[src/rtl/display_bcd.sv]
// display_bcd: converts a signed 16-bit result to sign + 5 BCD digits with an
// iterative double-dabble engine, then drives a 6-position time-multiplexed
// active-low seven-segment display with leading-zero blanking.
//
// Ports:
//   clk      - rising-edge clock
//   nRST     - asynchronous active-low reset
//   value_in - two's-complement value to convert
//   load     - start conversion (sampled in idle only)
//   busy     - conversion in progress
//   done     - one-cycle pulse when bcd/sign update
//   sign     - 1 = last converted value was negative
//   bcd      - magnitude, digit 4 in [19:16] .. digit 0 in [3:0]
//   seg_n    - active-low segments {g,f,e,d,c,b,a}
//   dig_n    - active-low one-hot position enable, bit 0 = units, bit 5 = sign
module display_bcd #(
  parameter int unsigned REFRESH_DIV   = 1000,
  parameter bit          BLANK_LEADING = 1'b1
) (
  input  logic        clk,
  input  logic        nRST,
  input  logic [15:0] value_in,
  input  logic        load,
  output logic        busy,
  output logic        done,
  output logic        sign,
  output logic [19:0] bcd,
  output logic [6:0]  seg_n,
  output logic [5:0]  dig_n
);

  localparam int unsigned CntW = (REFRESH_DIV > 1) ? $clog2(REFRESH_DIV) : 1;
  localparam logic [6:0] SegBlank = 7'b1111111;
  localparam logic [6:0] SegMinus = 7'b0111111;

  typedef enum logic [1:0] {StIdle, StConv, StDone} state_t;

  state_t          state_q;
  logic            neg_q;
  logic [15:0]     mag_q;
  logic [19:0]     scratch_q;
  logic [19:0]     scratch_adj;
  logic [3:0]      iter_q;
  logic [CntW-1:0] refresh_q;
  logic [2:0]      idx_q;
  logic [3:0]      digit;
  logic            lead_zero;
  logic [6:0]      seg_d;

  function automatic logic [6:0] seg_enc(input logic [3:0] d);
    logic [6:0] s;
    unique case (d)
      4'd0:    s = 7'b1000000;
      4'd1:    s = 7'b1111001;
      4'd2:    s = 7'b0100100;
      4'd3:    s = 7'b0110000;
      4'd4:    s = 7'b0011001;
      4'd5:    s = 7'b0010010;
      4'd6:    s = 7'b0000010;
      4'd7:    s = 7'b1111000;
      4'd8:    s = 7'b0000000;
      4'd9:    s = 7'b0010000;
      default: s = SegBlank;
    endcase
    return s;
  endfunction

  // Double-dabble correction: every nibble >= 5 gets +3 before the shift.
  always_comb begin
    scratch_adj = scratch_q;
    for (int i = 0; i < 5; i++) begin
      if (scratch_q[4*i +: 4] >= 4'd5) begin
        scratch_adj[4*i +: 4] = scratch_q[4*i +: 4] + 4'd3;
      end
    end
  end

  always_ff @(posedge clk or negedge nRST) begin
    if (!nRST) begin
      state_q   <= StIdle;
      busy      <= 1'b0;
      done      <= 1'b0;
      sign      <= 1'b0;
      bcd       <= '0;
      neg_q     <= 1'b0;
      mag_q     <= '0;
      scratch_q <= '0;
      iter_q    <= '0;
    end else begin
      done <= 1'b0;
      unique case (state_q)
        StIdle: begin
          if (load) begin
            neg_q     <= value_in[15];
            mag_q     <= value_in[15] ? (~value_in + 16'd1) : value_in;
            scratch_q <= '0;
            iter_q    <= '0;
            busy      <= 1'b1;
            state_q   <= StConv;
          end
        end
        StConv: begin
          {scratch_q, mag_q} <= {scratch_adj, mag_q} << 1;
          iter_q             <= iter_q + 4'd1;
          if (iter_q == 4'd15) begin
            state_q <= StDone;
          end
        end
        StDone: begin
          bcd     <= scratch_q;
          sign    <= neg_q;
          done    <= 1'b1;
          busy    <= 1'b0;
          state_q <= StIdle;
        end
        default: state_q <= StIdle;
      endcase
    end
  end

  // Digit select; lead_zero means this digit and all above it are zero.
  always_comb begin
    digit     = 4'd0;
    lead_zero = 1'b0;
    seg_d     = SegBlank;
    unique case (idx_q)
      3'd0: digit = bcd[3:0];
      3'd1: begin digit = bcd[7:4];   lead_zero = (bcd[19:4]  == '0); end
      3'd2: begin digit = bcd[11:8];  lead_zero = (bcd[19:8]  == '0); end
      3'd3: begin digit = bcd[15:12]; lead_zero = (bcd[19:12] == '0); end
      3'd4: begin digit = bcd[19:16]; lead_zero = (bcd[19:16] == '0); end
      default: ;
    endcase
    if (idx_q == 3'd5) begin
      seg_d = sign ? SegMinus : SegBlank;
    end else if (idx_q > 3'd5) begin
      seg_d = SegBlank;
    end else if (BLANK_LEADING && lead_zero) begin
      seg_d = SegBlank;
    end else begin
      seg_d = seg_enc(digit);
    end
  end

  always_ff @(posedge clk or negedge nRST) begin
    if (!nRST) begin
      refresh_q <= '0;
      idx_q     <= '0;
      dig_n     <= 6'b111110;
      seg_n     <= 7'b1000000;
    end else begin
      if (refresh_q == CntW'(REFRESH_DIV - 1)) begin
        refresh_q <= '0;
        idx_q     <= (idx_q >= 3'd5) ? 3'd0 : idx_q + 3'd1;
      end else begin
        refresh_q <= refresh_q + 1'b1;
      end
      dig_n <= ~(6'd1 << idx_q);
      seg_n <= seg_d;
    end
  end

endmodule

[config.mk]
export PLATFORM = asap7
export DESIGN_NAME = display_bcd
export DESIGN_NICKNAME = d
export VERILOG_FILES = /design/src/rtl/display_bcd.sv
export SDC_FILE = /design/constraint.sdc
export NUM_CORES = 1
export LEC_CHECK = 0
export BUFFER_PORTS_ARGS = -buffer_cell BUFx2_ASAP7_75t_R
export CAP_MARGIN = 25
export CORE_MARGIN = 2
export CORE_UTILIZATION = 43
export CORNER = BC
export DETAILED_ROUTE_END_ITERATION = 8
export MAX_ROUTING_LAYER = M5
export PLACE_DENSITY = 0.64
export SYNTH_ARGS = -nofsm -noshare
export SYNTH_HDL_FRONTEND = slang
export SYNTH_SLANG_ARGS = --single-unit
[constraint.sdc]
# times in ps, capacitances in fF
create_clock -name clk -period 340 [get_ports clk]
set_clock_uncertainty 20 [all_clocks]
set_input_delay 85 -clock clk [delete_from_list [all_inputs] [get_ports clk]]
set_output_delay 85 -clock clk [all_outputs]
set_load 2 [all_outputs]
[asap7_excerpts/config.mk]
# From asap7/config.mk (excerpt)
# The design's config.mk overrides what is set with ?=.
export DONT_USE_CELLS          = *x1p*_ASAP7* *xp*_ASAP7*
export DONT_USE_CELLS          += SDF* ICG*
export MIN_ROUTING_LAYER       ?= M2
export MIN_CLK_ROUTING_LAYER   ?= M4
export MAX_ROUTING_LAYER       ?= M7
[asap7_excerpts/tech.lef]
# From asap7/lef/asap7_tech_1x_201209.lef (excerpt)
LAYER M1
  TYPE ROUTING ;
  DIRECTION VERTICAL ;
  PITCH 0.036 ;
  WIDTH 0.018 ;
END M1
LAYER M2
  TYPE ROUTING ;
  DIRECTION HORIZONTAL ;
  WIDTH 0.018 ;
  PITCH 0.045 0.036 ;
END M2
LAYER M3
  TYPE ROUTING ;
  DIRECTION VERTICAL ;
  PITCH 0.036 ;
  WIDTH 0.018 ;
END M3
LAYER M4
  TYPE ROUTING ;
  DIRECTION HORIZONTAL ;
  PITCH 0.048 ;
  WIDTH 0.024 ;
END M4
LAYER M5
  TYPE ROUTING ;
  DIRECTION VERTICAL ;
  PITCH 0.048 ;
  WIDTH 0.024 ;
END M5
LAYER M6
  TYPE ROUTING ;
  DIRECTION HORIZONTAL ;
  PITCH 0.064 ;
  WIDTH 0.032 ;
END M6
LAYER M7
  TYPE ROUTING ;
  DIRECTION VERTICAL ;
  PITCH 0.064 ;
  WIDTH 0.032 ;
  TYPE ROUTING ;
  DIRECTION VERTICAL ;
END M7
# From asap7/lef/asap7sc7p5t_28_R_1x_220121a.lef (excerpt)
SITE asap7sc7p5t
  CLASS CORE ;
  SIZE 0.054 BY 0.270 ;
END asap7sc7p5t
[asap7_excerpts/setRC.tcl]
# From asap7/setRC.tcl (excerpt)
# Resistance in kohm and capacitance in fF, per um of wire. Final timing uses extracted values instead.
set_layer_rc -layer M2 -resistance 4.62311E-02 -capacitance 1.84542E-01
set_layer_rc -layer M3 -resistance 3.63251E-02 -capacitance 1.53955E-01
set_layer_rc -layer M4 -resistance 2.03083E-02 -capacitance 1.89434E-01
set_layer_rc -layer M5 -resistance 1.93005E-02 -capacitance 1.71593E-01
set_layer_rc -layer M6 -resistance 1.18619E-02 -capacitance 1.76146E-01
set_layer_rc -layer M7 -resistance 1.25311E-02 -capacitance 1.47030E-01
set_wire_rc -signal -resistance 3.23151E-02 -capacitance 1.73323E-01
set_wire_rc -clock -resistance 5.13971E-02 -capacitance 1.44549E-01
[asap7_excerpts/cells.lib]
/* An excerpt, not the whole library; the values are those that the flow read. Cells: for some kinds
   of gate, the type with the most total area after synthesis of the first run. Some cells of the
   worst setup path after synthesis of the first run are included. Some of that path's arcs have
   their delay table, in full. Where several tables fit an arc's edges, the slowest sets its delay;
   tables that set no delay on this path are left out. Units and nominal conditions, the same in
   each file, are given once. Other cells, attributes and tables are omitted. */
/* asap7/lib/NLDM/asap7sc7p5t_AO_RVT_FF_nldm_211120.lib.gz */
library (asap7sc7p5t_AO_RVT_FF_nldm_211120) {
  delay_model : table_lookup;
  capacitive_load_unit (1,ff);
  leakage_power_unit : "1pW";
  time_unit : "1ps";
  voltage_unit : "1V";
  nom_temperature : 0;
  nom_voltage : 0.77;
  operating_conditions (PVT_0P77V_0C) {
    process : 1;
    temperature : 0;
    voltage : 0.77;
  }
  lu_table_template (delay_template_7x7_x1) {
    variable_1 : input_net_transition;
    variable_2 : total_output_net_capacitance;
  }
  cell (AO21x1_ASAP7_75t_R) {
    area : 0.08748;
    leakage_power () {
      value : 82.0151;
    }
    pin (Y) {
      direction : output;
      function : "(A1 * A2) + (B)";
      max_capacitance : 46.08;
    }
    pin (A1) {
      direction : input;
      capacitance : 0.620008;
    }
    pin (A2) {
      direction : input;
      capacitance : 0.634173;
    }
    pin (B) {
      direction : input;
      capacitance : 0.634463;
    }
  }
  cell (AOI21x1_ASAP7_75t_R) {
    area : 0.11664;
    pin (Y) {
      direction : output;
      function : "(!A1 * !B) + (!A2 * !B)";
      max_capacitance : 23.04;
      timing () {
        related_pin : "B";
        timing_sense : negative_unate;
        timing_type : combinational;
        when : "(A1 * !A2)";
        cell_rise (delay_template_7x7_x1) {
          index_1 ("5, 10, 20, 40, 80, 160, 320");
          index_2 ("0.36, 0.72, 1.44, 2.88, 5.76, 11.52, 23.04");
          values ( \
            "6.58224, 7.57425, 9.47029, 13.229, 20.5693, 35.1955, 64.3612", \
            "8.05003, 9.04459, 10.9626, 14.6989, 22.0752, 36.696, 65.8836", \
            "10.1169, 11.4443, 13.8547, 17.8818, 25.2913, 39.8242, 68.9943", \
            "12.9424, 14.6526, 17.8209, 23.0963, 31.6689, 46.3363, 75.462", \
            "16.785, 19.029, 23.0274, 29.9133, 41.2563, 59.0409, 88.1461", \
            "22.3696, 25.2988, 30.3598, 39.3327, 54.1722, 77.5126, 113.554", \
            "30.5717, 34.2711, 40.972, 52.4448, 71.599, 102.22, 149.492" \
          );
        }
      }
    }
    pin (A1) {
      direction : input;
      capacitance : 1.23979;
    }
    pin (A2) {
      direction : input;
      capacitance : 1.08977;
    }
    pin (B) {
      direction : input;
      capacitance : 1.24162;
    }
  }
}
/* asap7/lib/NLDM/asap7sc7p5t_OA_RVT_FF_nldm_211120.lib.gz */
library (asap7sc7p5t_OA_RVT_FF_nldm_211120) {
  lu_table_template (delay_template_7x7_x1) {
    variable_1 : input_net_transition;
    variable_2 : total_output_net_capacitance;
  }
  cell (OA211x2_ASAP7_75t_R) {
    area : 0.11664;
    pin (Y) {
      direction : output;
      function : "(A1 * B * C) + (A2 * B * C)";
      max_capacitance : 92.16;
      timing () {
        related_pin : "C";
        timing_sense : positive_unate;
        timing_type : combinational;
        when : "(A1 * A2 * B)";
        cell_fall (delay_template_7x7_x1) {
          index_1 ("5, 10, 20, 40, 80, 160, 320");
          index_2 ("1.44, 2.88, 5.76, 11.52, 23.04, 46.08, 92.16");
          values ( \
            "27.1437, 30.0481, 34.6625, 42.3958, 56.3538, 83.3534, 137.074", \
            "28.6706, 31.5883, 36.2155, 43.9349, 57.895, 84.929, 138.605", \
            "31.9513, 34.8739, 39.486, 47.2416, 61.2327, 88.2592, 141.959", \
            "39.046, 41.9706, 46.5695, 54.2892, 68.2576, 95.2904, 148.977", \
            "51.105, 54.2167, 59.0118, 66.8086, 80.8461, 107.709, 161.442", \
            "68.6112, 72.0345, 77.2663, 85.5249, 99.8177, 126.838, 180.398", \
            "94.7547, 98.6063, 104.514, 113.382, 128.08, 155.176, 208.584" \
          );
        }
      }
    }
    pin (A1) {
      direction : input;
      capacitance : 0.541166;
    }
    pin (A2) {
      direction : input;
      capacitance : 0.570419;
    }
    pin (B) {
      direction : input;
      capacitance : 0.437017;
    }
    pin (C) {
      direction : input;
      capacitance : 0.447261;
    }
  }
  cell (OA21x2_ASAP7_75t_R) {
    area : 0.10206;
    leakage_power () {
      value : 118.393;
    }
    pin (Y) {
      direction : output;
      function : "(A1 * B) + (A2 * B)";
      max_capacitance : 92.16;
    }
    pin (A1) {
      direction : input;
      capacitance : 0.618357;
    }
    pin (A2) {
      direction : input;
      capacitance : 0.64849;
    }
    pin (B) {
      direction : input;
      capacitance : 0.636321;
    }
  }
}
/* asap7/lib/NLDM/asap7sc7p5t_SIMPLE_RVT_FF_nldm_211120.lib.gz */
library (asap7sc7p5t_SIMPLE_RVT_FF_nldm_250407) {
  lu_table_template (delay_template_7x7) {
    variable_1 : input_net_transition;
    variable_2 : total_output_net_capacitance;
  }
  cell (NAND2x1_ASAP7_75t_R) {
    area : 0.08748;
    cell_leakage_power : 73.0228;
    leakage_power () {
      value : 73.0228;
    }
    pin (Y) {
      direction : output;
      function : "(!A) + (!B)";
      max_capacitance : 46.08;
    }
    pin (A) {
      direction : input;
      capacitance : 1.07898;
    }
    pin (B) {
      direction : input;
      capacitance : 1.08055;
    }
  }
  cell (OR4x2_ASAP7_75t_R) {
    area : 0.11664;
    pin (Y) {
      direction : output;
      function : "(A) + (B) + (C) + (D)";
      max_capacitance : 92.16;
      timing () {
        related_pin : "D";
        timing_sense : positive_unate;
        timing_type : combinational;
        cell_fall (delay_template_7x7) {
          index_1 ("5, 10, 20, 40, 80, 160, 320");
          index_2 ("1.44, 2.88, 5.76, 11.52, 23.04, 46.08, 92.16");
          values ( \
            "31.6042, 34.883, 40.1276, 48.715, 63.5289, 91.0191, 144.699", \
            "32.4115, 35.6892, 40.9294, 49.5161, 64.3388, 91.8198, 145.517", \
            "33.878, 37.1541, 42.398, 50.9912, 65.8296, 93.2851, 147.001", \
            "36.5125, 39.7872, 45.0362, 53.6431, 68.4778, 95.9595, 149.639", \
            "40.348, 43.728, 49.1391, 57.9138, 72.9152, 100.441, 154.157", \
            "46.912, 50.4229, 55.989, 64.9699, 80.2001, 108.002, 161.838", \
            "59.0881, 62.8772, 68.7907, 78.2543, 93.878, 121.819, 175.719" \
          );
        }
      }
    }
    pin (A) {
      direction : input;
      capacitance : 0.656953;
    }
    pin (B) {
      direction : input;
      capacitance : 0.61397;
    }
    pin (C) {
      direction : input;
      capacitance : 0.611683;
    }
    pin (D) {
      direction : input;
      capacitance : 0.629715;
    }
  }
}
/* asap7/lib/NLDM/asap7sc7p5t_SEQ_RVT_FF_nldm_220123.lib */
library (asap7sc7p5t_SEQ_RVT_FF_nldm_220123) {
  cell (DFFASRHQNx1_ASAP7_75t_R) {
    area : 0.37908;
    leakage_power () {
      value : 190.671;
    }
    pin (QN) {
      direction : output;
      function : "IQN";
      max_capacitance : 46.08;
    }
    pin (CLK) {
      direction : input;
      capacitance : 0.503152;
    }
    pin (D) {
      direction : input;
      capacitance : 0.623429;
    }
    pin (RESETN) {
      direction : input;
      capacitance : 0.802909;
    }
    pin (SETN) {
      direction : input;
      capacitance : 1.16446;
    }
    ff (IQN,IQNN) {
      clear : "!SETN";
      clocked_on : "CLK";
      next_state : "!D";
      preset : "!RESETN";
    }
  }
}
# Word-level counts from Yosys, hierarchy flattened
# Memories as Yosys holds them, arrays and structs flattened.
# Index checks and enable logic that the tools add are counted.
# totals
register_bits	92
latchBits	0
mem_bits_rw	0
romBits	112
input_bits	19
out_inout_bits	36
n_memories	1
# classes
add_sub_neg	9
n_mul	0
n_div	0
n_lt_le_gt_ge	7
n_eq_ne	11
shift	1
n_mux	26
n_bitwise	2
n_reduce_logical	12
# memory_table
memory	words	word_bits	read_ports	rd_clocked_by_memory_dff	write_ports	line	rtl
(name not given)	16	7	1	0	0	52	unique case (d)
# ops
op	count
$pmux 20 s2	1
$mux 16	2
$pmux 16 s2	1
$mux 7	4
$ge 4x3->1 const B	5
$mux 20	1
$mux 4	5
$pmux 4 s5	1
$add 16x1->16 const B	1
$add 4x2->4 const B	4
$logic_not 16->1	1
$not 16->16	1
$logic_not 12->1	1
$add 10x1->10 const B	1
$eq 10x10->1 const B	1
$mux 10	1
$logic_not 8->1	1
$pmux 4 s2	1
$reduce_and 2->1	4
$eq 3x2->1 const B	2
$eq 3x3->1 const B	2
$mux 3	2
$not 6->6	1
$shl 1x3->6 const A	1
other kinds (19)	23

# Logic depth before layout (Yosys ltp)
# Gate-level depths: netlist of the first run.
# An unclocked memory read counts as a cell.
# depth
depth_word	6
mapped_depth	8
mapped_depth_nobuf	6

# Least setup slack after synthesis of the first run
# Ideal clock, no wire load.
# synth_timing
path_kind	input to register
from	in value_in[4]
to	reg mag_q[15]
arrival_ps	266.0
required_ps	304.9
slack_ps	39.0
stages	6
n_path_buf	0
path_cell_list	OR5x1 -> OR5x1 -> OR4x2 -> OR4x1 -> OA211x2 -> AOI21x1
# synth_via
elab_chain_cells	5
# synth_rtl
item	line	rtl
start, declared	22	input logic [15:0] value_in,
$not 16->16	95	mag_q <= value_in[15] ? (~value_in + 16'd1) : value_in;
$add 16x1->16	95	
$mux 16	95	
$mux 16	93	if (load) begin
$pmux 16 s2	91	unique case (state_q)
end signal, assigned	95	
end signal, assigned	103	{scratch_q, mag_q} <= {scratch_adj, mag_q} << 1;
end, declared	40	logic [15:0] mag_q;
# Every way passes these cells. The select of a mux whose other input is x is not followed.
# A chain may end at the register's enable or synchronous reset.

# Final worst setup path of the first run
# layout_timing
from	reg idx_q[2]
to	reg seg_n[6]
# layout_via
elab_chain_cells	6
word_cells_on_any_way	13
classes_between	order compare: 1; eq/ne: 5; mux: 5; reduce/logical: 1; memory: 1
# layout_rtl
item	line	rtl
start, declared	45	logic [2:0] idx_q;
start signal, assigned	154	idx_q <= (idx_q >= 3'd5) ? 3'd0 : idx_q + 3'd1;
$eq 3x3->1, or another cell as far along	126	unique case (idx_q)
$pmux 4 s5	126	
$mem_v2 16x7	--	
$mux 7	138	end else if (BLANK_LEADING && lead_zero) begin
$mux 7	136	end else if (idx_q > 3'd5) begin
$mux 7 *	134	if (idx_q == 3'd5) begin
via seg_d[6]	48	logic [6:0] seg_d;
end signal, assigned	159	seg_n <= seg_d;
end, declared	28	output logic [6:0] seg_n,
# Mark *: on every way through the listed nets, which the timed path passes. The rest lies on a longest branch.

# Cells and area after synthesis of the first run, for the excerpt's cell types
# synth_cell_usage
cell_type	count	total_area_um2
DFFASRHQNx1	92	34.875
OA21x2	39	3.980
AO21x1	43	3.762
NAND2x1	40	3.499
OA211x2	11	1.283
AOI21x1	5	0.583
OR4x2	3	0.350
other types (27)	291	27.104
all cells	524	75.437

# Slew, load and delay along the worst setup path after synthesis of the first run
# Ideal clock, no wire load.
# synth_path_start
path_kind	input to register
port_arrival_ps	85.0
# synth_arcs
cell_type	pins	edge_in_out	input_transition_ps	fanout	output_load_fF	arc_delay_ps
OR5x1	E to Y	fall to fall	0.0	5	3.02	39.4
OR5x1	D to Y	fall to fall	23.3	5	3.47	44.1
OR4x2	D to Y	fall to fall	25.4	3	1.67	35.1
OR4x1	D to Y	fall to fall	12.6	1	0.44	25.5
OA211x2	C to Y	fall to fall	8.5	1	1.24	27.8
AOI21x1	B to Y	fall to rise	10.8	1	0.62	9.0
# synth_capture
arrival_ps	266.0
required_ps	304.9
slack_ps	39.0

==> impl_metrics.py, run 1 <==
metrics = {
    "logic_synthesis": {
        "yosysWarnings": 1,
        "synth_area_um2": 75.4,
        "yosys_register_bits": 92,
        "ys_seq_area_share_pct": 46.2,
        "synth_area_per_cell_um2": 0.144,
        "yosysUniqueCellTypes": 34,
        "synth_cells": 524,
    },
    "timing": {
        "timing.final.ws_setup_ps": 51.8,
        "period_share_pct": 84.8,
        "hold-worst-slack_ps": 17.7,
        "final_max_slew_viol_count": 0,
        "rsz0062_at_grt": "no",
        "hold_viol": 0,
        "finalSetupTns_ps": 0,
        "fin_crit_ps": 288,
        "fmax_mhz": 3470,
        "final-setup-viol-count": 0,
        "tightest_slew_ps": 115,
        "relSlewSlack_pct": 63.9,
    },
    "worst_setup_path": {
        "cp_data_required_time_ps": 356,
        "start_kind": "register",
        "path_class": "reg2reg",
        "crit_fanout": 16,
        "rrSetupSlack_ps": 52,
        "end_kind": "register",
        "worstPathArrival_ps": 304,
    },
    "route": {
        "via_per_inst": 6.95,
        "wl_um": 1460,
        "drcViolationCount": 0,
        "ant_nets": 0,
        "drt_first_pass_iters": 4,
        "avgRoutedWirePerCell_um": 1.94,
        "num_vias": 5210,
        "dr.first_iter.drc_count": 179,
    },
    "placement": {
        "pre_cts_ws_ps": 24.7,
        "post-dp-hpwl_um": 1080,
        "io_buffers": 54,
        "gp_congestion": 0.586,
        "dpl_cell_area_um2": 84.0,
    },
    "clock_network": {
        "post_cts_resized": 0,
        "cts_root_buf": "BUFx4",
        "clockBufferDepth": 2,
        "cts-hold-fix-buffers": 0,
        "postCtsSetupRepairBufs": 0,
        "cts_tree": "built",
        "clk_pin_slew_worst_paths_ps": 20,
        "cts_made_buffers": 9,
        "insertion_delay_ps": 49,
        "htreeDepth": 3,
        "cts_sinks": 92,
    },
    "power_and_ir_drop": {
        "ir_drop_uv": 4660,
        "pwr_density_cell_nw_per_um2": 20700,
        "power_leakage_uw": 0.0420,
    },
    "die": {
        "fp.dieArea_um2": 297,
        "ios": 55,
        "core-area_um2": 171,
        "initial_utilization_pct": 44.2,
        "die_x_um": 17.2,
        "die_h_um": 17.2,
        "fp-row-count": 48,
    },
    "grt": {
        "grt_max_degree": 43,
        "grt_util_all_layers_pct": 7.75,
        "overflow": 0,
        "grt_pass1_vias": 4778,
        "grt_pass1_wl_um": 2360,
    },
    "final_layout": {
        "drive_above_1_share_pct": 28.1,
        "final_cell_area_um2": 85.5,
        "diodes": 0,
        "nets": 669,
        "area_growth_syn_to_layout_pct": 13.3,
    },
    "hold_path": {
        "hold_path.class": "reg2reg",
    },
    "run_status": {
        "outcome": "complete, no violations",
    },
    "run": {
        "cap_violations": 0,
    },
}
synthesized netlist by cell type, drive strengths merged:
master / n / area, um^2
XNOR2: 16 / 2.57
TIEHI: 1 / 0.0437
INV: 61 / 2.67
NAND2: 40 / 3.50
NAND3: 1 / 0.160
OA211: 11 / 1.28
AND5: 2 / 0.233
AND4: 11 / 1.12
OR3: 31 / 2.80
NOR2: 13 / 1.14
AO21: 43 / 3.76
OA22: 4 / 0.583
DFFASRHQN: 92 / 34.9
OR4: 12 / 1.27
AO211: 2 / 0.467
AOI21: 5 / 0.583
AND2: 15 / 1.31
OAI22: 13 / 1.90
OR5: 5 / 0.583
XOR2: 6 / 0.962
OA21: 39 / 3.98
NOR3: 1 / 0.160
AO221: 2 / 0.292
AOI211: 2 / 0.350
AND3: 21 / 1.84
BUF: 39 / 2.99
OAI21: 21 / 2.45
OA33: 1 / 0.146
AO32: 7 / 0.816
OR2: 7 / 0.612
flip-flops by register name, summed over array words and instances, names as in the netlist:
name,flops
iter_q,4
refresh_q,10
sign,1
dig_n,6
scratch_q,20
busy,1
seg_n,7
neg_q,1
done,1
bcd,20
state_q,2
idx_q,3
mag_q,16
metrics by stage:
step           utilization, %  total power [uW]  std cells
5_1_grt                  50.1              1840        750
2_1_floorplan               -              1430        615
3_5_place_dp             49.2              1560        735
6_report                 50.1              1770        750
4_1_cts                  50.1              1780        750
3_3_place_gp             49.2              1550        735
area by class of cell:
type / count / area (um^2)
tap: 96 / 2.80
multi-input combinational: 331 / 34.9
fill: 893 / 85.3
clock buffer: 11 / 1.17
timing repair buffer: 63 / 4.78
tie: 92 / 4.02
sequential: 92 / 34.9
inverter: 61 / 2.67
clock inverter: 4 / 0.306
cells by family after synthesis:
| kind of cell | count (synthesis) | synth area share [%] |
|---|---|---|
| buffers and inverters | 100 | 7.50 |
| xor gates and xnor gates | 22 | 4.68 |
| other | 1 | 0.0580 |
| and+or+nand+nor | 159 | 19.5 |
| DFF | 92 | 46.2 |
| AOI/OAI and AO/OA | 150 | 22.0 |
path summary, 6_finish.rpt:
check	from	to	cells past startpoint
min	mag_q[6]	mag_q[6]	1
max	idx_q[2]	seg_n[6]	6
min in group asynchronous	nRST	seg_n[1]	1
max reg2reg	idx_q[2]	seg_n[6]	6
min reg2reg	mag_q[6]	mag_q[6]	1
max in group asynchronous	nRST	mag_q[2]	2
metal layers:
metal | routed length [um] | up-vias | GRT usage (%) | part of all wire, %
M1 | - | 1957 | - | -
M2 | 556 | 2908 | 13.4 | 38
M3 | 725 | 303 | 11.9 | 50
M4 | 138 | 42 | 1.85 | 9.5
M5 | 39 | 0 | 1.81 | 2.7
M6 | 0 | 0 | - | 0
M7 | 0 | - | - | 0
power breakdown:
| part | leakage, uW | switching [uW] | internal (uW) | total, uW |
|---|---|---|---|---|
| sequential | 0.0102 | 162 | 543 | 706 |
| clock | 0.00109 | 137 | 86.8 | 223 |
| combinational | 0.0307 | 400 | 442 | 842 |
| total | 0.0420 | 699 | 1070 | 1770 |
layout by cell type, fill, tap and decap left out, drive strengths merged:
cell type,synthesis,routed
AND2,15,15
AND3,21,21
AND4,11,11
AND5,2,2
AO21,43,43
AO211,2,2
AO221,2,2
AO32,7,7
AOI21,5,5
AOI211,2,2
BUF,39,74
DFFASRHQN,92,92
INV,61,65
NAND2,40,40
NAND3,1,1
NOR2,13,13
NOR3,1,1
OA21,39,39
OA211,11,11
OA22,4,4
OA33,1,1
OAI21,21,21
OAI22,13,13
OR2,7,7
OR3,31,31
OR4,12,12
OR5,5,5
TIEHI,1,92
XNOR2,16,16
XOR2,6,6
critical path, stage by stage, from the launching register on:
cell and delay, ps:
DFFASRHQNx1 79, INVx1 43, AND4x1 26, OR4x1 43
OR2x2 25, XNOR2x2 21, OA22x2 16
Note: power is estimated with default switching activity, not from simulation.
==> inputs of run 2 (changes only) <==
--- a/config.mk
+++ b/config.mk
@@ -5,6 +5,7 @@
 export SDC_FILE = /design/constraint.sdc
 export NUM_CORES = 1
 export LEC_CHECK = 0
+export ABC_AREA = 1
 export BUFFER_PORTS_ARGS = -buffer_cell BUFx2_ASAP7_75t_R
 export CAP_MARGIN = 25
 export CORE_MARGIN = 2
@@ -12,7 +13,7 @@
 export CORNER = BC
 export DETAILED_ROUTE_END_ITERATION = 8
 export MAX_ROUTING_LAYER = M5
-export PLACE_DENSITY = 0.64
+export PLACE_DENSITY = 0.66
 export SYNTH_ARGS = -nofsm -noshare
 export SYNTH_HDL_FRONTEND = slang
 export SYNTH_SLANG_ARGS = --single-unit
==> constraint.sdc (replaced) <==
# times in ps, capacitances in fF
create_clock -name clk -period 259 [get_ports clk]
set_clock_uncertainty 20 [all_clocks]
set_input_delay 64.75 -clock clk [delete_from_list [all_inputs] [get_ports clk]]
set_output_delay 64.75 -clock clk [all_outputs]
set_load 2 [all_outputs]
==> run 2 against run 1 <==
Effect of this change: worst hold slack got worse by 7.6 ps; highest routed layer unchanged; critical endpoint is now seg_n[3]; synthesized area hardly changed; largest cell class unchanged; combinational power up 46%.
==> impl_metrics.py, run 2 <==
metrics = {
    "run_status": {
        "outcome": "complete, no violations",
    },
    "timing": {
        "hold-worst-slack_ps": 10.1,
        "final_max_slew_viol_count": 0,
        "rsz0062_at_grt": "no",
        "finalSetupTns_ps": 0,
        "tightest_slew_ps": 94.6,
        "relSlewSlack_pct": 70.4,
        "fin_crit_ps": 248,
        "fmax_mhz": 4030,
        "hold_viol": 0,
        "final-setup-viol-count": 0,
        "period_share_pct": 95.7,
    },
    "logic_synthesis": {
        "yosys_register_bits": 92,
        "synth_simple_gate_area_share_pct": 20.6,
        "yosysUniqueCellTypes": 32,
        "synth_cells": 549,
        "synth_area_um2": 75.4,
        "synthTopCellsByArea": "DFFASRHQNx1, INVx1, AO21x1",
        "yosysMostFrequentCell": "INVx1",
        "synth_common_cells": "INVx1, DFFASRHQNx1, AO21x1, NOR2x1, NAND2x1",
        "synth_flop_cell": "DFFASRHQNx1",
        "ys_seq_area_share_pct": 46.3,
        "synth_xor_area_share_pct": 1.91,
        "synthAdderAreaFrac_pct": 0,
        "yosys.area.top_type": "DFFASRHQNx1",
        "synth_compound_area_share_pct": 22.3,
        "synth_top_area_share_pct": 46.3,
        "yosysWarnings": 1,
        "synth_area_per_cell_um2": 0.137,
        "async_flop_share_pct": 100,
        "synth_comb_area_leader": "compound AO/OA/AOI/OAI gates",
    },
    "die": {
        "core-area_um2": 171,
        "fp-row-count": 48,
        "ios": 55,
        "die_h_um": 17.2,
        "fp.dieArea_um2": 297,
        "die_x_um": 17.2,
        "initial_utilization_pct": 44.2,
    },
    "worst_setup_path": {
        "r2r_cells": 8,
        "cp_top_family": "simple AND/OR/NAND/NOR gates",
        "crit_fanout": 6,
        "cp_data_required_time_ps": 275,
        "crit_top_cell": "NAND2x2",
        "path_depth": 8,
        "slowest_stage": "DFFASRHQNx1",
        "crit_chain": "NAND2x2 > NOR2x2 > AOI22x1 > NAND3x2 > OAI21x1 > NAND2x2 > AOI21x1 > NAND2x1",
        "path_buf_inv": 0,
        "slowest_delay_ps": 72,
        "start_kind": "register",
        "end_kind": "register",
        "path_class": "reg2reg",
        "worstPathArrival_ps": 264,
    },
    "placement": {
        "dpl_cell_area_um2": 86.4,
        "io_buffers": 54,
        "dp_cells": 787,
        "gp_congestion": 0.636,
        "post-dp-hpwl_um": 1080,
    },
    "clock_network": {
        "clk_pin_slew_worst_paths_ps": 22,
        "cts_made_buffers": 9,
        "insertion_delay_ps": 49,
        "cts_tree": "built",
        "cts_root_buf": "BUFx4",
        "post_cts_resized": 0,
        "clockBufferDepth": 2,
        "cts-hold-fix-buffers": 1,
        "htreeDepth": 3,
        "cts_sinks": 92,
        "postCtsSetupRepairBufs": 0,
    },
    "power_and_ir_drop": {
        "clkPwrFrac_pct": 14.0,
        "p_sw_share_pct": 40.5,
        "p_switching_uw": 1010,
        "seq_power_share_pct": 36.9,
        "pwr_density_cell_nw_per_um2": 28300,
        "internal-power_uw": 1480,
        "power_leakage_uw": 0.0417,
        "ir_drop_uv": 7080,
        "pwr-share-comb_pct": 49.1,
    },
    "grt": {
        "grt_max_degree": 62,
        "grt_util_all_layers_pct": 7.67,
        "grt_pass1_wl_um": 2340,
        "grt_pass1_vias": 4858,
        "overflow": 0,
    },
    "final_layout": {
        "biggestRegsByFlops": "bcd: 20 flops, scratch_q: 20 flops, mag_q: 16 flops",
        "diodes": 0,
        "drive_above_1_share_pct": 21.3,
        "final_common_cell": "INVx1",
        "final_cell_area_um2": 88.3,
        "nFillCells": 901,
        "final_cells": 804,
        "area_growth_syn_to_layout_pct": 17.1,
        "final_cell_mix": "INVx1, DFFASRHQNx1, TIEHIx1",
        "finish.utilization_pct": 51.7,
        "nets": 722,
    },
    "route": {
        "via_per_inst": 6.36,
        "wl_um": 1400,
        "drcViolationCount": 0,
        "ant_nets": 0,
        "dr.first_iter.drc_count": 100,
        "drt_first_pass_iters": 4,
        "num_vias": 5113,
        "avgRoutedWirePerCell_um": 1.74,
    },
    "hold_path": {
        "hold_path.class": "in2async",
    },
    "run": {
        "cap_violations": 0,
    },
}
## run 2: cell count changes after synthesis, moves of 11 or more
cell and change:
INVx1 +51, NOR2x1 +36, OR3x1 -24, BUFx2 -20
OA21x2 -17, XNOR2x2 -16, OA211x2 -11
## run 2: power groups by stage
stage | Combinational, uW | Sequential (uW) | Clock (uW)
3_3_place_gp | 1210 | 932 | 0
2_1_floorplan | 1010 | 911 | 0
4_1_cts | 1230 | 920 | 354
3_5_place_dp | 1230 | 936 | 0
6_report | 1230 | 919 | 349
5_1_grt | 1290 | 933 | 369
## run 2: cell type report
| cell class | instances | area (um^2) | share of cell area, % |
|---|---|---|---|
| clock buffers | 11 | 1.39 | 1.57 |
| well taps | 96 | 2.80 | 3.17 |
| flip-flops and latches | 92 | 34.9 | 39.5 |
| multi-input cells | 322 | 33.8 | 38.3 |
| inverters | 116 | 5.15 | 5.83 |
| clock inverters | 5 | 0.481 | 0.545 |
| repair buffers | 70 | 5.79 | 6.56 |
| tie cells | 92 | 4.02 | 4.56 |
## run 2: final timing paths
kind	startpoint	to	slack, ps
setup / recovery	idx_q[0]	seg_n[3]	11
min in group clk	value_in[9]	mag_q[9]	12
setup reg to reg	idx_q[0]	seg_n[3]	11
hold reg to reg	refresh_q[0]	refresh_q[0]	17
max in group asynchronous	nRST	mag_q[12]	135
hold / removal	nRST	seg_n[4]	10
## run 2: logic make-up (layout without fill, tap and decap cells)
logic type	after synthesis	count (layout)
XOR/XNOR	9	9
flip-flops	92	92
AO/OA/AOI/OAI	155	155
other	1	92
AND/OR/NAND/NOR	158	158
buffers and inverters	134	202
## run 2: per-layer routing
metal,vias up,GRT usage [%],wire [um]
M7,-,-,0
M4,34,1.62,111
M2,2822,13.7,568
M5,0,1.60,28
M3,271,11.8,691
M6,0,-,0
M1,1986,-,-
## run 2: per-stage QoR
stage	setup WS (ps)	total power [uW]
global route	3.42	2590
floorplan	34.5	1920
CTS	14.0	2510
global placement	10.0	2150
detailed placement	6.36	2160
finish	11.0	2490
==> inputs of run 3 (changes only) <==
--- a/config.mk
+++ b/config.mk
@@ -9,11 +9,12 @@
 export BUFFER_PORTS_ARGS = -buffer_cell BUFx2_ASAP7_75t_R
 export CAP_MARGIN = 25
 export CORE_MARGIN = 2
-export CORE_UTILIZATION = 43
+export CORE_UTILIZATION = 50
 export CORNER = BC
 export DETAILED_ROUTE_END_ITERATION = 8
 export MAX_ROUTING_LAYER = M5
-export PLACE_DENSITY = 0.66
+export PLACE_DENSITY = 0.74
+export REMOVE_ABC_BUFFERS = 1
 export SYNTH_ARGS = -nofsm -noshare
 export SYNTH_HDL_FRONTEND = slang
 export SYNTH_SLANG_ARGS = --single-unit
==> run 3 against run 2 <==
Effect of this change: sequential share of layout area up 0.28 points; flip-flop and latch count unchanged; worst hold slack worse by 8.1 ps; cell area shrank 0.71%; setup slack better by 4.7 ps; combinational power about the same; via count rose by 0.35%; critical path depth is 2 higher; routed wire length grew 0.21%; first-iteration DRC count increased by 15%; count of clock-buffer cells in the layout shrank 1; die area fell by 11%.
==> impl_metrics.py, run 3 (synthesis results as in run 2) <==
metrics = {
    "clock_network": {
        "cts_tree": "built",
        "insertion_delay_ps": 50,
        "post_cts_resized": 0,
        "postCtsSetupRepairBufs": 0,
        "clockBufferDepth": 2,
        "cts_sinks": 92,
        "cts_made_buffers": 9,
        "cts_root_buf": "BUFx4",
        "htreeDepth": 3,
        "clk_pin_slew_worst_paths_ps": 22,
        "cts-hold-fix-buffers": 1,
    },
    "placement": {
        "io_buffers": 54,
        "post-dp-hpwl_um": 1070,
        "gp_congestion": 0.590,
        "dpl_cell_area_um2": 85.7,
        "pre_cts_ws_ps": 6.37,
    },
    "grt": {
        "grt_util_all_layers_pct": 8.55,
        "grt_max_degree": 62,
        "grt_pass1_vias": 4776,
        "grt_pass1_wl_um": 2300,
        "overflow": 0,
    },
    "power_and_ir_drop": {
        "ir_drop_uv": 5920,
        "pwr_density_cell_nw_per_um2": 28100,
        "power_leakage_uw": 0.0410,
        "power_uw": 2470,
    },
    "route": {
        "dr.first_iter.drc_count": 115,
        "ant_nets": 0,
        "drt_first_pass_iters": 3,
        "drcViolationCount": 0,
        "wl_m2_um": 536,
        "avgRoutedWirePerCell_um": 1.76,
        "dr_wl_m3_um": 702,
        "wl_um": 1400,
        "via_per_inst": 6.45,
        "wl_m4_um": 138,
        "num_vias": 5131,
    },
    "final_layout": {
        "final_cell_area_um2": 87.7,
        "final_common_cell": "INVx1",
        "diodes": 0,
        "regArea_um2": 34.9,
        "multi_input_area_um2": 33.8,
        "area_growth_syn_to_layout_pct": 16.3,
        "nets": 721,
        "finish.utilization_pct": 60.5,
        "biggestRegsByFlops": "bcd: 20 flops, scratch_q: 20 flops, mag_q: 16 flops",
        "nFillCells": 794,
        "drive_above_1_share_pct": 21.2,
        "final_cell_mix": "INVx1, DFFASRHQNx1, TIEHIx1",
    },
    "worst_setup_path": {
        "critical_path.reg2reg.startpoint": "idx_q[1]",
        "crit_chain": "NOR2x2 > NAND2x2 > NOR2x1 > AOI21x1 > INVx2 > NOR2x2 > NOR2x1 > NOR2x1 > NAND2x1 > AOI21x1",
        "cp_data_required_time_ps": 275,
        "slowest_delay_ps": 71,
        "slowest_stage": "DFFASRHQNx1",
        "start_kind": "register",
        "crit_top_cell": "NOR2x1",
        "rrSetupSlack_ps": 16,
        "path_class": "reg2reg",
        "worstPathArrival_ps": 259,
        "end_kind": "register",
        "crit_path_start": "idx_q[1]",
        "crit_fanout": 7,
    },
    "timing": {
        "period_share_pct": 93.9,
        "hold_viol": 0,
        "tightest_slew_ps": 128,
        "timing.final.ws_setup_ps": 15.7,
        "relSlewSlack_pct": 60.1,
        "fmax_mhz": 4110,
        "final-setup-viol-count": 0,
        "final_max_slew_viol_count": 0,
        "finalSetupTns_ps": 0,
        "rsz0062_at_grt": "no",
        "fin_crit_ps": 243,
    },
    "die": {
        "core-area_um2": 145,
        "initial_utilization_pct": 52.0,
        "ios": 55,
        "die_h_um": 16.3,
        "fp.dieArea_um2": 265,
        "die_x_um": 16.3,
        "fp-row-count": 44,
    },
    "hold_path": {
        "hold_path.class": "in2async",
    },
    "run": {
        "cap_violations": 0,
    },
    "run_status": {
        "outcome": "complete, no violations",
    },
}
[run 3: cell types whose count changed in the layout (fill, tap and decap cells not counted)]
cell          change
INVx5             -3
BUFx12            -1
BUFx24            -1
INVx4             +3
CKINVDCx5p33      +1
[run 3: worst max-delay path: cells and delay by family (launching register included)]
family | cells | cell delay, ps
flip-flops | 1 | 71
AO/OA/AOI/OAI | 2 | 26
buffers and inverters | 1 | 9
AND/OR/NAND/NOR | 7 | 103
[run 3: final timing paths]
| kind | cells after the start | end |
|---|---|---|
| worst max-delay path | 10 | seg_n[6] |
| worst min-delay path | 2 | seg_n[5] |
| worst max register to register | 10 | seg_n[6] |
| worst min register to register | 0 | refresh_q[0] |
| max in group asynchronous | 3 | scratch_q[9] |
| min in group clk | 3 | mag_q[9] |
[run 3: area by class of cell]
class                   instances  share of cell area, %
clock buffers                  10                   1.31
clock inverters                 6                  0.865
inverters                     116                   5.87
multi-input cells             322                   38.5
flip-flops and latches         92                   39.8
well taps                      88                   2.93
tie cells                      92                   4.59
repair buffers                 69                   6.10
[run 3: per-layer routing]
layer | up-vias | GRT usage [%] | part of all wire, %
M1 | 1984 | - | -
M2 | 2864 | 14.7 | 38
M3 | 261 | 13.3 | 50
M4 | 22 | 2.20 | 9.8
M5 | 0 | 1.78 | 1.8
M6 | 0 | - | 0
M7 | - | - | 0
[run 3: metrics by stage]
stage | instances | hold slack (ps)
after floorplan | 622 | 15.1
after global placement | 778 | 16.6
after detailed placement | 778 | 18.2
after CTS | 795 | 1.78
after global routing | 795 | 0.929
final | 795 | 2.06
[run 3: power by group]
group          total (uW)  internal, uW  switching [uW]
registers             925           753             172
clock network         324           126             198
logic                1220           575             643
